[src/rtl/zoom_ctrl.sv]
// -----------------------------------------------------------------------------
// zoom_ctrl
// Display-side controller for the frame-buffer scaler. It turns the VGA timing
// counters into read addresses for a 128x128 RGB332 frame buffer. The image
// sits in a fixed on-screen window and can be shown at 1x, 2x or 4x integer
// zoom. Two buttons step a pending zoom value, which becomes the displayed
// zoom only at frame start.
//
// Ports
//   ck        system clock (50 MHz)
//   rst_n     asynchronous active-low reset
//   pix_en    pixel-rate enable, high one ck in two
//   hcnt      horizontal counter from the timing generator
//   vcnt      vertical counter from the timing generator
//   btn_in    zoom-in button (asynchronous, debounced externally)
//   btn_out   zoom-out button (asynchronous, debounced externally)
//   fb_douta  frame-buffer read data, valid one ck after fb_addr
//   fb_addr   frame-buffer read address
//   outRed    red   (fb_douta[7:5])
//   outGreen  green (fb_douta[4:2])
//   outBlue   blue  (fb_douta[1:0])
//   zoom      committed zoom shift (0=1x, 1=2x, 2=4x)
// -----------------------------------------------------------------------------
module zoom_ctrl #(
  parameter int IMG_W    = 128,
  parameter int IMG_H    = 128,
  parameter int ADDR_W   = 15,
  parameter int X0       = 100,
  parameter int Y0       = 100,
  parameter int PAL      = 640,
  parameter int LAF      = 480,
  parameter int ZOOM_RST = 1
) (
  input  logic              ck,
  input  logic              rst_n,
  input  logic              pix_en,
  input  logic [9:0]        hcnt,
  input  logic [9:0]        vcnt,
  input  logic              btn_in,
  input  logic              btn_out,
  input  logic [7:0]        fb_douta,
  output logic [ADDR_W-1:0] fb_addr,
  output logic [2:0]        outRed,
  output logic [2:0]        outGreen,
  output logic [1:0]        outBlue,
  output logic [1:0]        zoom
);

  localparam logic [1:0] ZOOM_MAX = 2'd2;

  // Button synchronizers and edge-detect history.
  logic [1:0] in_sync_q, out_sync_q;
  logic       in_prev_q, out_prev_q;
  logic       in_rise, out_rise;

  logic [1:0] pending_q, pending_d;
  logic [1:0] zoom_q;

  logic [ADDR_W-1:0] fb_addr_q;
  logic              valid_q;
  logic [7:0]        rgb_q;

  // ---------------------------------------------------------------------------
  // Buttons: run on every ck so that short presses are never lost while
  // pix_en is low.
  // ---------------------------------------------------------------------------
  assign in_rise  = in_sync_q[1]  & ~in_prev_q;
  assign out_rise = out_sync_q[1] & ~out_prev_q;

  always_comb begin
    // NOTE: default assignment first so every path drives pending_d; a missing
    // branch would otherwise infer a latch.
    pending_d = pending_q;
    if (in_rise && !out_rise) begin
      if (pending_q != ZOOM_MAX) pending_d = pending_q + 2'd1;
    end else if (out_rise && !in_rise) begin
      if (pending_q != 2'd0) pending_d = pending_q - 2'd1;
    end
  end

  // NOTE: every register here, including the button history, gets a reset
  // value; there is no array-style storage that would justify leaving one out.
  always_ff @(posedge ck or negedge rst_n) begin
    if (!rst_n) begin
      in_sync_q  <= '0;
      out_sync_q <= '0;
      in_prev_q  <= 1'b0;
      out_prev_q <= 1'b0;
      pending_q  <= 2'(ZOOM_RST);
    end else begin
      // NOTE: non-blocking assignments so each stage samples the previous
      // stage's old value, giving a true two-flop chain.
      in_sync_q  <= {in_sync_q[0], btn_in};
      out_sync_q <= {out_sync_q[0], btn_out};
      in_prev_q  <= in_sync_q[1];
      out_prev_q <= out_sync_q[1];
      pending_q  <= pending_d;
    end
  end

  // ---------------------------------------------------------------------------
  // Frame commit. zoom takes the pending value held before this ck, so a button
  // edge landing on the commit ck only shows up in the next frame.
  // ---------------------------------------------------------------------------
  logic frame_start;
  assign frame_start = pix_en && (hcnt == 10'd0) && (vcnt == 10'd0);

  always_ff @(posedge ck or negedge rst_n) begin
    if (!rst_n) zoom_q <= 2'(ZOOM_RST);
    else if (frame_start) zoom_q <= pending_q;
  end

  // ---------------------------------------------------------------------------
  // Window decode. Comparisons are done at 12 bits so the 4x window end
  // (X0 + 512) cannot overflow the 10-bit counters.
  // ---------------------------------------------------------------------------
  logic [11:0] h_ext, v_ext, h_end, v_end;
  logic        in_win;

  assign h_ext = {2'b00, hcnt};
  assign v_ext = {2'b00, vcnt};
  assign h_end = 12'(X0) + (12'(IMG_W) << zoom_q);
  assign v_end = 12'(Y0) + (12'(IMG_H) << zoom_q);

  assign in_win = (h_ext >= 12'(X0)) && (h_ext < h_end) && (h_ext < 12'(PAL)) &&
                  (v_ext >= 12'(Y0)) && (v_ext < v_end) && (v_ext < 12'(LAF));

  // Image coordinates: window offset divided by the zoom factor. Only
  // meaningful when in_win is set, where both results are below IMG_W/IMG_H.
  logic [9:0]        h_off, v_off, dx, dy;
  logic [ADDR_W-1:0] addr_calc;

  assign h_off     = hcnt - 10'(X0);
  assign v_off     = vcnt - 10'(Y0);
  assign dx        = h_off >> zoom_q;
  assign dy        = v_off >> zoom_q;
  assign addr_calc = ADDR_W'(32'(dy) * 32'(IMG_W) + 32'(dx));

  // ---------------------------------------------------------------------------
  // One-pixel pipeline: address and valid flag on one pix_en, the returned
  // data lands on the RGB outputs at the following pix_en.
  // ---------------------------------------------------------------------------
  always_ff @(posedge ck or negedge rst_n) begin
    if (!rst_n) begin
      fb_addr_q <= '0;
      valid_q   <= 1'b0;
      rgb_q     <= '0;
    end else if (pix_en) begin
      if (in_win) fb_addr_q <= addr_calc;
      valid_q <= in_win;
      rgb_q   <= valid_q ? fb_douta : 8'h00;
    end
  end

  assign fb_addr  = fb_addr_q;
  assign outRed   = rgb_q[7:5];
  assign outGreen = rgb_q[4:2];
  assign outBlue  = rgb_q[1:0];
  assign zoom     = zoom_q;

endmodule

[config.mk]
export PLATFORM = asap7
export DESIGN_NAME = zoom_ctrl
export DESIGN_NICKNAME = d
export VERILOG_FILES = /design/src/rtl/zoom_ctrl.sv
export SDC_FILE = /design/constraint.sdc
export NUM_CORES = 1
export LEC_CHECK = 0
export BUFFER_PORTS_ARGS = -buffer_cell BUFx2_ASAP7_75t_R
export CAP_MARGIN = 40
export CORE_MARGIN = 1
export CORE_UTILIZATION = 39
export CORNER = BC
export CTS_CLUSTER_DIAMETER = 40
export DETAILED_ROUTE_END_ITERATION = 7
export GPL_TIMING_DRIVEN = 0
export PLACE_DENSITY_LB_ADDON = 0.3
export SLEW_MARGIN = 20
export SYNTH_ARGS = -nofsm -noshare
export SYNTH_HDL_FRONTEND = slang
export SYNTH_SLANG_ARGS = --single-unit
[constraint.sdc]
# times in ps, capacitances in fF
create_clock -name ck -period 380 [get_ports ck]
set_clock_uncertainty 5 [all_clocks]
set_input_delay 76 -clock ck [delete_from_list [all_inputs] [get_ports ck]]
set_output_delay 76 -clock ck [all_outputs]
set_load 2 [all_outputs]
==> results.ini, run 1 <==
[outcome]
status = complete, no violations

[final_layout]
drive_gt1_share_pct = 37.1
nNetsFinal = 429
finalInstanceArea_sq_um = 46.2
diodes = 0
fillers = 538
area_growth_pct = 19.4

[grt]
grt_pass1_vias = 2817
grt_pass1_wl_microns = 1300
track_usage_pct = 6.93
grt_remaining_overflow = 0
grt_max_degree = 35

[synth]
synth_top_area_share_pct = 33.3
syn_avg_cell_area_sq_um = 0.125
synth_common_cells = INVx1, AO21x1, DFFASRHQNx1
ys_ff_latch = 34
async_reset_ff_share_pct = 100
ys.flop_type = DFFASRHQNx1
synth_area_leader_cell = DFFASRHQNx1
yosysWarnings = 1
seq_area_frac_synth_pct = 33.3
synth.most_common_cell = INVx1
syn-cell-area_sq_um = 38.7
synth_cells = 309
synth_area_leaders = DFFASRHQNx1, AO21x1, NAND2x1
synth.distinct_cells = 37

[min_path]
hold_path_depth = 1
hp-class = flop to flop

[sta]
rsz0062_at_grt = no
finalHoldViolCount = 0
worst_pin_slew_ps = 110
fin_crit_sh_pct = 87.6
fin_crit_ps = 333
relSlewSlack_pct = 65.6
timing.fmax_mhz = 3000
setup_viol = 0
final.setup.tns_ps = 0
final-max-slew-violation-count = 0

[clock_tree]
numCtsBuffers = 5
cts.htree.levels = 2
cts_setup_buffers = 0
cts.clk_slew.worst_paths_ps = 27
clk_latency_ps = 39
cts_tree = done
ctsHoldBuffers = 0
cts_sinks = 34
clock-root-buffer = BUFx2
cts_resized = 0
clockBufferDepth = 2

[floorplanning]
ios = 58
rows = 36
die_w_microns = 12.0
start_util_pct = 40.1
die_y_microns = 12.0
floorplan.die_area_sq_um = 143
core_area_sq_um = 96.6

[placed_design]
place_area_sq_um = 45.6
dp_hpwl_microns = 630
numPortBuffers = 46
place.gp.congestion = 0.545

[detailed_routing]
wl_microns = 776
routedWlPerCell_microns = 1.66
first_iter_violations = 61
vias_per_cell = 6.40
dr.pass1.iters = 3
vias = 2995
ant_nets = 0
drcViolationCount = 0

[critical_path]
startpoint_type = flop
crit_arrival_ps = 354
crit_path_max_fanout = 10
cp.required_ps = 401
crit_type = flop to flop
cp-end-kind = flop
rr_worst_depth = 14

[power_and_ir_drop]
power.density_nw_per_um2 = 7530
ir_drop_mv = 2.72
p_clk_share_pct = 21.0
leakagePower_nw = 25.4
power_switching_share_pct = 36.7
power_switching_w = 0.000128
cellInternalPower_w = 0.000220
seqPwrFrac_pct = 40.5
comb_power_share_pct = 38.5

[job]
cap_violations = 0

==> state kept, by name, summed over array words and instances, names as in the netlist <==
register and flops:
fb_addr 15, out_sync_q 2, valid_q 1, rgb_q 8, zoom 2, in_sync_q 2
pending_q 2, out_prev_q 1, in_prev_q 1
==> cell type report <==
| class | instances | area (sq um) | area share, % |
|---|---|---|---|
| Sequential cell | 34 | 12.9 | 27.9 |
| Clock buffer | 5 | 0.365 | 0.789 |
| Tie cell | 34 | 1.49 | 3.22 |
| Tap cell | 72 | 2.10 | 4.54 |
| Timing Repair Buffer | 46 | 3.35 | 7.26 |
| Buffer | 24 | 2.22 | 4.79 |
| Multi-Input combinational cell | 206 | 21.6 | 46.8 |
| Inverter | 44 | 1.92 | 4.16 |
| Clock inverter | 3 | 0.248 | 0.536 |
==> power groups by stage <==
stage,Clock [W],Combinational [W],Sequential [W]
after floorplan,0,0.0000999,0.000143
after global placement,0,0.000134,0.000144
after detailed placement,0,0.000135,0.000144
after CTS,0.0000743,0.000135,0.000141
after global routing,0.0000787,0.000141,0.000142
final,0.0000731,0.000134,0.000141
==> logic make-up after synthesis <==
family | after synthesis | share of synthesized area, %
compound gates | 94 | 26.7
simple gates | 100 | 24.1
flops | 34 | 33.3
buf+inv | 68 | 10.7
xor+xnor | 11 | 4.56
fa+ha+maj | 1 | 0.527
other cells | 1 | 0.113
==> routing by layer <==
layer  wire (microns)  global-route usage, %
M2                307                   16.6
M3                362                   13.4
M4                 79                   2.01
M5                 26                   1.97
M6                  0                      0
M7                  0                      0
==> placed cells by master (no fill, tap or decap), types with 6 or more instances in the layout <==
master       count
AND2x2          15
AND3x1          17
AO21x1          39
BUFx2           65
DFFASRHQNx1     34
INVx1           44
NAND2x1         24
NOR2x1           6
OA211x2         12
OA21x2          15
OR2x2            6
OR3x1            8
OR4x1            9
TIEHIx1         34
XNOR2x2         10
==> critical path: stages (launching register included) <==
cell and delay [ps]:
DFFASRHQNx1 54, INVx1 18, BUFx2 28, BUFx2 29, AND2x2 19, AO21x1 14, AOI22x1 10, OAI21x1 11
NAND2x1 13, FAx1 19, INVx1 12, OA21x2 15, OR5x1 30, XOR2x2 25, OA21x2 14
==> path summary, 6_finish.rpt <==
check,startpoint,endpoint,slack (ps)
setup / recovery,zoom[0]$_DFFE_PN1P_,fb_addr[13]$_DFFE_PN0P_,47
hold / removal,in_sync_q[0]$_DFF_PN0_,in_sync_q[1]$_DFF_PN0_,27
setup reg to reg,zoom[0]$_DFFE_PN1P_,fb_addr[13]$_DFFE_PN0P_,47
hold reg to reg,in_sync_q[0]$_DFF_PN0_,in_sync_q[1]$_DFF_PN0_,27
max in group asynchronous,rst_n,zoom[0]$_DFFE_PN1P_,275
min in group asynchronous,rst_n,rgb_q[2]$_DFFE_PN0P_,47
==> metrics by stage <==
stage / std cells / power (W) / setup WS, ps / utilization, % / hold WS (ps)
global route: 468 / 0.000362 / 34.7 / 47.9 / 24.4
detailed placement: 460 / 0.000279 / 36.9 / 47.2 / 26.4
global placement: 460 / 0.000278 / 38.4 / 47.2 / 26.1
finish: 468 / 0.000348 / 47.1 / 47.9 / 26.8
CTS: 468 / 0.000350 / 48.1 / 47.9 / 26.7
floorplan: 342 / 0.000243 / 51.5 / - / 25.8
Power figures use the tool's default switching activity.
==> run 2: changes to the inputs <==
--- a/config.mk
+++ b/config.mk
@@ -13,6 +13,7 @@
 export CTS_CLUSTER_DIAMETER = 40
 export DETAILED_ROUTE_END_ITERATION = 7
 export GPL_TIMING_DRIVEN = 0
+export HOLD_SLACK_MARGIN = 10.0
 export PLACE_DENSITY_LB_ADDON = 0.3
 export SLEW_MARGIN = 20
 export SYNTH_ARGS = -nofsm -noshare
==> constraint.sdc (replaced) <==
# times in ps, capacitances in fF
create_clock -name ck -period 380 [get_ports ck]
set_clock_uncertainty 5 [all_clocks]
set_input_delay 38 -clock ck [delete_from_list [all_inputs] [get_ports ck]]
set_output_delay 38 -clock ck [all_outputs]
set_load 2 [all_outputs]
==> results.ini, run 2 (synthesis results as in run 1) <==
[floorplanning]
floorplan.die_area_sq_um = 143  ; unchanged
start_util_pct = 40.1  ; unchanged
rows = 36  ; unchanged
core_area_sq_um = 96.6  ; unchanged
die_w_microns = 12.0  ; unchanged
ios = 58  ; unchanged
die_y_microns = 12.0  ; unchanged

[critical_path]
crit_type = flop to flop
r2r-start = zoom[0]$_DFFE_PN1P_
cp-end-kind = flop
startpoint = zoom[0]$_DFFE_PN1P_
worstSetupEndpoint = fb_addr[13]$_DFFE_PN0P_
slowest_delay_ps = 54  ; about the same
crit_buf_inv = 4  ; unchanged
crit_path_max_fanout = 10  ; unchanged
crit_cells = 14  ; unchanged
rr_worst_depth = 14  ; unchanged
crit_arrival_ps = 353  ; about the same
cp.required_ps = 401  ; about the same
timing.rr.end = fb_addr[13]$_DFFE_PN0P_
critPathTopFamily = buffers and inverters
cp_cell_sequence = INVx1 > BUFx2 > BUFx2 > AND2x2 > AO21x1 > AOI22x1 > OAI21x1 > NAND2x1 > FAx1 > INVx1 > OA21x2 > OR5x1 > XOR2x2 > OA21x2
rrSetupSlack_ps = 48  ; about the same
startpoint_type = flop
critical_path.slowest_cell = DFFASRHQNx1

[grt]
grt_remaining_overflow = 0  ; unchanged
grt_pass1_vias = 2820  ; +0.11%
m2_usage_pct = 16.6  ; unchanged
m3_usage_pct = 13.4  ; +0.044 points
grtUsagem4_pct = 2.01  ; unchanged
grt_max_degree = 35  ; unchanged
track_usage_pct = 6.95  ; +0.020 points
busiest_layer = M2
grt_pass1_wl_microns = 1310  ; +0.23%

[detailed_routing]
wl_microns = 784  ; +1.0%
dr.pass1.iters = 2  ; -1
drcViolationCount = 0  ; unchanged
vias_per_cell = 6.41  ; +0.17%
ant_nets = 0  ; unchanged
routedWlPerCell_microns = 1.66  ; about the same
vias = 3032  ; +1.2%
first_iter_violations = 59  ; -3.3%

[clock_tree]
cts_sinks = 34  ; unchanged
cts_tree = done
cts_resized = 0  ; unchanged
clockBufferDepth = 2  ; unchanged
clk_latency_ps = 39  ; about the same
clock-root-buffer = BUFx2
ctsHoldBuffers = 5  ; +5
cts.clk_slew.worst_paths_ps = 27  ; about the same
cts_setup_buffers = 0  ; unchanged
numCtsBuffers = 5  ; unchanged
cts.htree.levels = 2  ; unchanged

[outcome]
status = complete, no violations

[placed_design]
dp_hpwl_microns = 630  ; unchanged
place.gp.congestion = 0.545  ; unchanged
placed_cells = 460  ; unchanged
numPortBuffers = 46  ; unchanged

[sta]
setup_viol = 0  ; unchanged
rsz0062_at_grt = no
timing.fmax_mhz = 3010  ; +0.34%
finalHoldViolCount = 0  ; unchanged
hold_slack_ps = 12.7  ; -14.0 ps
final.setup.tns_ps = 0  ; unchanged
worst_pin_slew_ps = 110  ; +0.504 ps
fin_crit_sh_pct = 87.3  ; -0.30 points
relSlewSlack_pct = 65.5  ; -0.16 points
fin_crit_ps = 332  ; -1.13 ps
final-max-slew-violation-count = 0  ; unchanged

[final_layout]
final_cells = 473  ; +1.1%
nNetsFinal = 434  ; +1.2%
drive_gt1_share_pct = 37.9  ; +0.78 points
largest_reg_flops = 15  ; unchanged
diodes = 0  ; unchanged
area_growth_pct = 20.3
layout_commonest_cell = BUFx2
final_cell_mix = BUFx2, INVx1, AO21x1, DFFASRHQNx1, TIEHIx1

[power_and_ir_drop]
power_switching_w = 0.000128  ; about the same
ir_drop_mv = 2.70  ; -0.65%
leakagePower_nw = 25.6  ; +0.86%
power.density_nw_per_um2 = 7490  ; -0.52%
comb_power_share_pct = 38.7  ; +0.2 points
cellInternalPower_w = 0.000221  ; +0.37%
seqPwrFrac_pct = 40.4  ; about the same
power_switching_share_pct = 36.6  ; -0.067 points
p_clk_share_pct = 20.9  ; about the same

[job]
cap_violations = 0  ; unchanged

[min_path]
hp-class = input port to flop
hp-start = btn_in

## run 2: routing by layer
layer	part of all wire (%)	vias to the layer above	wire length (microns)
M6	0	0	0
M2	41	1645	318
M1	-	1205	-
M3	46	155	360
M4	9.7	27	76
M5	3.6	0	28
M7	0	-	0
## run 2: how the worst min path moves through the flow
stage	end	depth (start not counted)
floorplan	pending_q[0]$_DFFE_PN1P_	0
global route	in_sync_q[0]$_DFF_PN0_	3
detailed placement	in_sync_q[1]$_DFF_PN0_	1
finish	in_sync_q[0]$_DFF_PN0_	3
global placement	out_sync_q[1]$_DFF_PN0_	1
CTS	out_sync_q[0]$_DFF_PN0_	3
## run 2: cell type report
class                   instances  area, sq um
plain buffers                  24         2.22
clock buffers                   5        0.365
clock inverters                 3        0.248
fillers                       543         50.0
inverters                      44         1.92
multi-input cells             206         21.6
flip-flops and latches         34         12.9
well taps                      72         2.10
tie cells                      34         1.49
repair buffers                 51         3.72
## run 2: metrics by stage
step                total power (W)  setup WS [ps]  util [%]  instance area (sq um)
floorplan                  0.000243           74.4         -                   40.2
global placement           0.000278           52.4      47.2                   45.6
detailed placement         0.000279           53.2      47.2                   45.6
CTS                        0.000351           48.1      48.2                   46.6
global route               0.000363           34.7      48.2                   46.6
finish                     0.000349           48.3      48.2                   46.6
## run 2: power groups by stage
stage,Clock (W),Combinational (W),Sequential [W]
2_1_floorplan,0,0.0000999,0.000143
3_3_place_gp,0,0.000134,0.000144
3_5_place_dp,0,0.000135,0.000144
4_1_cts,0.0000743,0.000136,0.000141
5_1_grt,0.0000787,0.000143,0.000142
6_report,0.0000728,0.000135,0.000141
## run 2: worst reg2reg max path: cells and delay by family (launching register included)
family,cells,stage delay (ps)
AO/OA/AOI/OAI,5,64
XOR/XNOR,1,25
adder cells (fa/ha/maj),1,19
buffers and inverters,4,89
flip-flops,1,54
AND/OR/NAND/NOR,3,64
==> run 3: changes to the inputs <==
--- a/config.mk
+++ b/config.mk
@@ -6,7 +6,6 @@
 export NUM_CORES = 1
 export LEC_CHECK = 0
 export BUFFER_PORTS_ARGS = -buffer_cell BUFx2_ASAP7_75t_R
-export CAP_MARGIN = 40
 export CORE_MARGIN = 1
 export CORE_UTILIZATION = 39
 export CORNER = BC
==> constraint.sdc (replaced) <==
# times in ps, capacitances in fF
create_clock -name ck -period 380 [get_ports ck]
set_clock_uncertainty 5 [all_clocks]
set_input_delay 0 -clock ck [delete_from_list [all_inputs] [get_ports ck]]
set_output_delay 0 -clock ck [all_outputs]
set_load 2 [all_outputs]
==> results.ini, run 3 (synthesis results as in run 1) <==
[outcome]
status = complete, no violations

[placed_design]
place.gp.congestion = 0.545  ; unchanged
numPortBuffers = 46  ; unchanged
dp_hpwl_microns = 630  ; unchanged

[final_layout]
fillers = 528  ; -2.8%
diodes = 0  ; unchanged
nNetsFinal = 487  ; +12%
layout_commonest_cell = BUFx2
seq_area_sq_um = 12.9  ; unchanged
largest_reg_flops = 15  ; unchanged
drive_gt1_share_pct = 45.2  ; +7.2 points
multi_input_area_sq_um = 21.6  ; unchanged
area_growth_pct = 30.3
final_cell_mix = BUFx2, INVx1, AO21x1, DFFASRHQNx1, TIEHIx1

[critical_path]
crit_type = flop to flop
worstSetupEndpoint = fb_addr[13]$_DFFE_PN0P_
startpoint_type = flop
startpoint = zoom[0]$_DFFE_PN1P_
crit_arrival_ps = 352  ; about the same
cp.required_ps = 401  ; about the same
cp-end-kind = flop
r2r-start = zoom[0]$_DFFE_PN1P_
crit_path_max_fanout = 10  ; unchanged
rr_worst_depth = 14  ; unchanged
rrSetupSlack_ps = 48  ; about the same
timing.rr.end = fb_addr[13]$_DFFE_PN0P_

[clock_tree]
clk_latency_ps = 39  ; about the same
cts_setup_buffers = 0  ; unchanged
cts_tree = done
cts.clk_slew.worst_paths_ps = 25  ; -2 ps
clockBufferDepth = 2  ; unchanged
numCtsBuffers = 5  ; unchanged
cts.htree.levels = 2  ; unchanged
clock-root-buffer = BUFx2
cts_sinks = 34  ; unchanged

[grt]
grt_pass1_vias = 3116  ; +10%
track_usage_pct = 7.47  ; +0.52 points
grt_remaining_overflow = 0  ; unchanged
grt_max_degree = 35  ; unchanged
grt_pass1_wl_microns = 1410  ; +8.0%

[sta]
finalHoldViolCount = 0  ; unchanged
worst_pin_slew_ps = 111  ; +0.624 ps
final-max-slew-violation-count = 0  ; unchanged
fin_crit_sh_pct = 87.3  ; about the same
setup_viol = 0  ; unchanged
rsz0062_at_grt = no
final.setup.tns_ps = 0  ; unchanged
fin_crit_ps = 332  ; -0.164 ps
timing.fmax_mhz = 3020  ; about the same
relSlewSlack_pct = 65.3  ; -0.20 points

[detailed_routing]
vias_per_cell = 6.24  ; -2.6%
vias = 3284  ; +8.3%
dr.pass1.iters = 2  ; unchanged
first_iter_violations = 85  ; +44%
drcViolationCount = 0  ; unchanged
wl_microns = 836  ; +6.6%
routedWlPerCell_microns = 1.59  ; -4.1%
ant_nets = 0  ; unchanged

[floorplanning]
core_area_sq_um = 96.6  ; unchanged
start_util_pct = 40.1  ; unchanged
die_y_microns = 12.0  ; unchanged
ios = 58  ; unchanged
floorplan.die_area_sq_um = 143  ; unchanged
die_w_microns = 12.0  ; unchanged
rows = 36  ; unchanged

[power_and_ir_drop]
ir_drop_mv = 2.57  ; -5.0%
total_power_w = 0.000361  ; +3.5%
power.density_nw_per_um2 = 7160  ; -4.4%
leakagePower_nw = 28.3  ; +10%

[min_path]
hp-class = input port to flop

[job]
cap_violations = 0  ; unchanged

-- run 3: changes by cell type in the layout (fill, tap and decap cells not counted), sizes merged --
cell	change
BUF	+53
-- run 3: how the worst min path moves through the flow --
| stage | start | endpoint | slack (ps) | cells after the start |
|---|---|---|---|---|
| floorplan | rst_n | pending_q[0]$_DFFE_PN1P_ | -31 | 0 |
| CTS | vcnt[7] | fb_addr[11]$_DFFE_PN0P_ | 10 | 5 |
| finish | vcnt[7] | fb_addr[11]$_DFFE_PN0P_ | 11 | 5 |
| global route | hcnt[0] | fb_addr[0]$_DFFE_PN0P_ | 11 | 5 |
| global placement | btn_out | out_sync_q[0]$_DFF_PN0_ | -4 | 1 |
| detailed placement | btn_out | out_sync_q[0]$_DFF_PN0_ | -4 | 1 |
-- run 3: cell type report --
cell class | instances | area share, %
tie cells | 34 | 2.95
clock buffers | 5 | 0.723
plain buffers | 24 | 4.39
inverters | 44 | 3.82
multi-input cells | 206 | 42.9
flip-flops and latches | 34 | 25.5
clock inverters | 3 | 0.491
well taps | 72 | 4.16
repair buffers | 104 | 15.0
-- run 3: power by group --
part	switching, W	internal, W
clock network	0.0000501	0.0000229
logic	0.0000712	0.0000758
registers	0.00000981	0.000131
-- run 3: through the flow --
step	cells	util (%)	setup WS, ps	hold WS (ps)	cell area [sq um]
final	526	52.2	48.4	11.3	50.4
after global placement	460	47.2	52.4	-3.91	45.6
after floorplan	342	-	74.4	-30.8	40.2
after CTS	526	52.2	48.2	10.3	50.4
after detailed placement	460	47.2	53.2	-3.89	45.6
after global routing	526	52.2	34.7	11.4	50.4
-- run 3: repair_timing --
item,4_1_cts,5_1_grt
hold buffers,58,0
resized for setup,0,0
hold endpoints to repair,50,0
-- run 3: worst max-delay path: stages, from the launching register on --
cell and delay [ps]:
DFFASRHQNx1 54, INVx1 18, BUFx2 28, BUFx2 29, AND2x2 19, AO21x1 14
AOI22x1 10, OAI21x1 11, NAND2x1 13, FAx1 18, INVx1 12, OA21x2 15
OR5x1 30, XOR2x2 25, OA21x2 14
-- run 3: metal layers --
layer	part of all wire, %	GRT usage (%)	routed length, microns
M4	9.4	1.96	79
M3	48	15.2	404
M7	0	0	0
M5	3.3	1.97	28
M6	0	0	0
M2	39	17.3	324
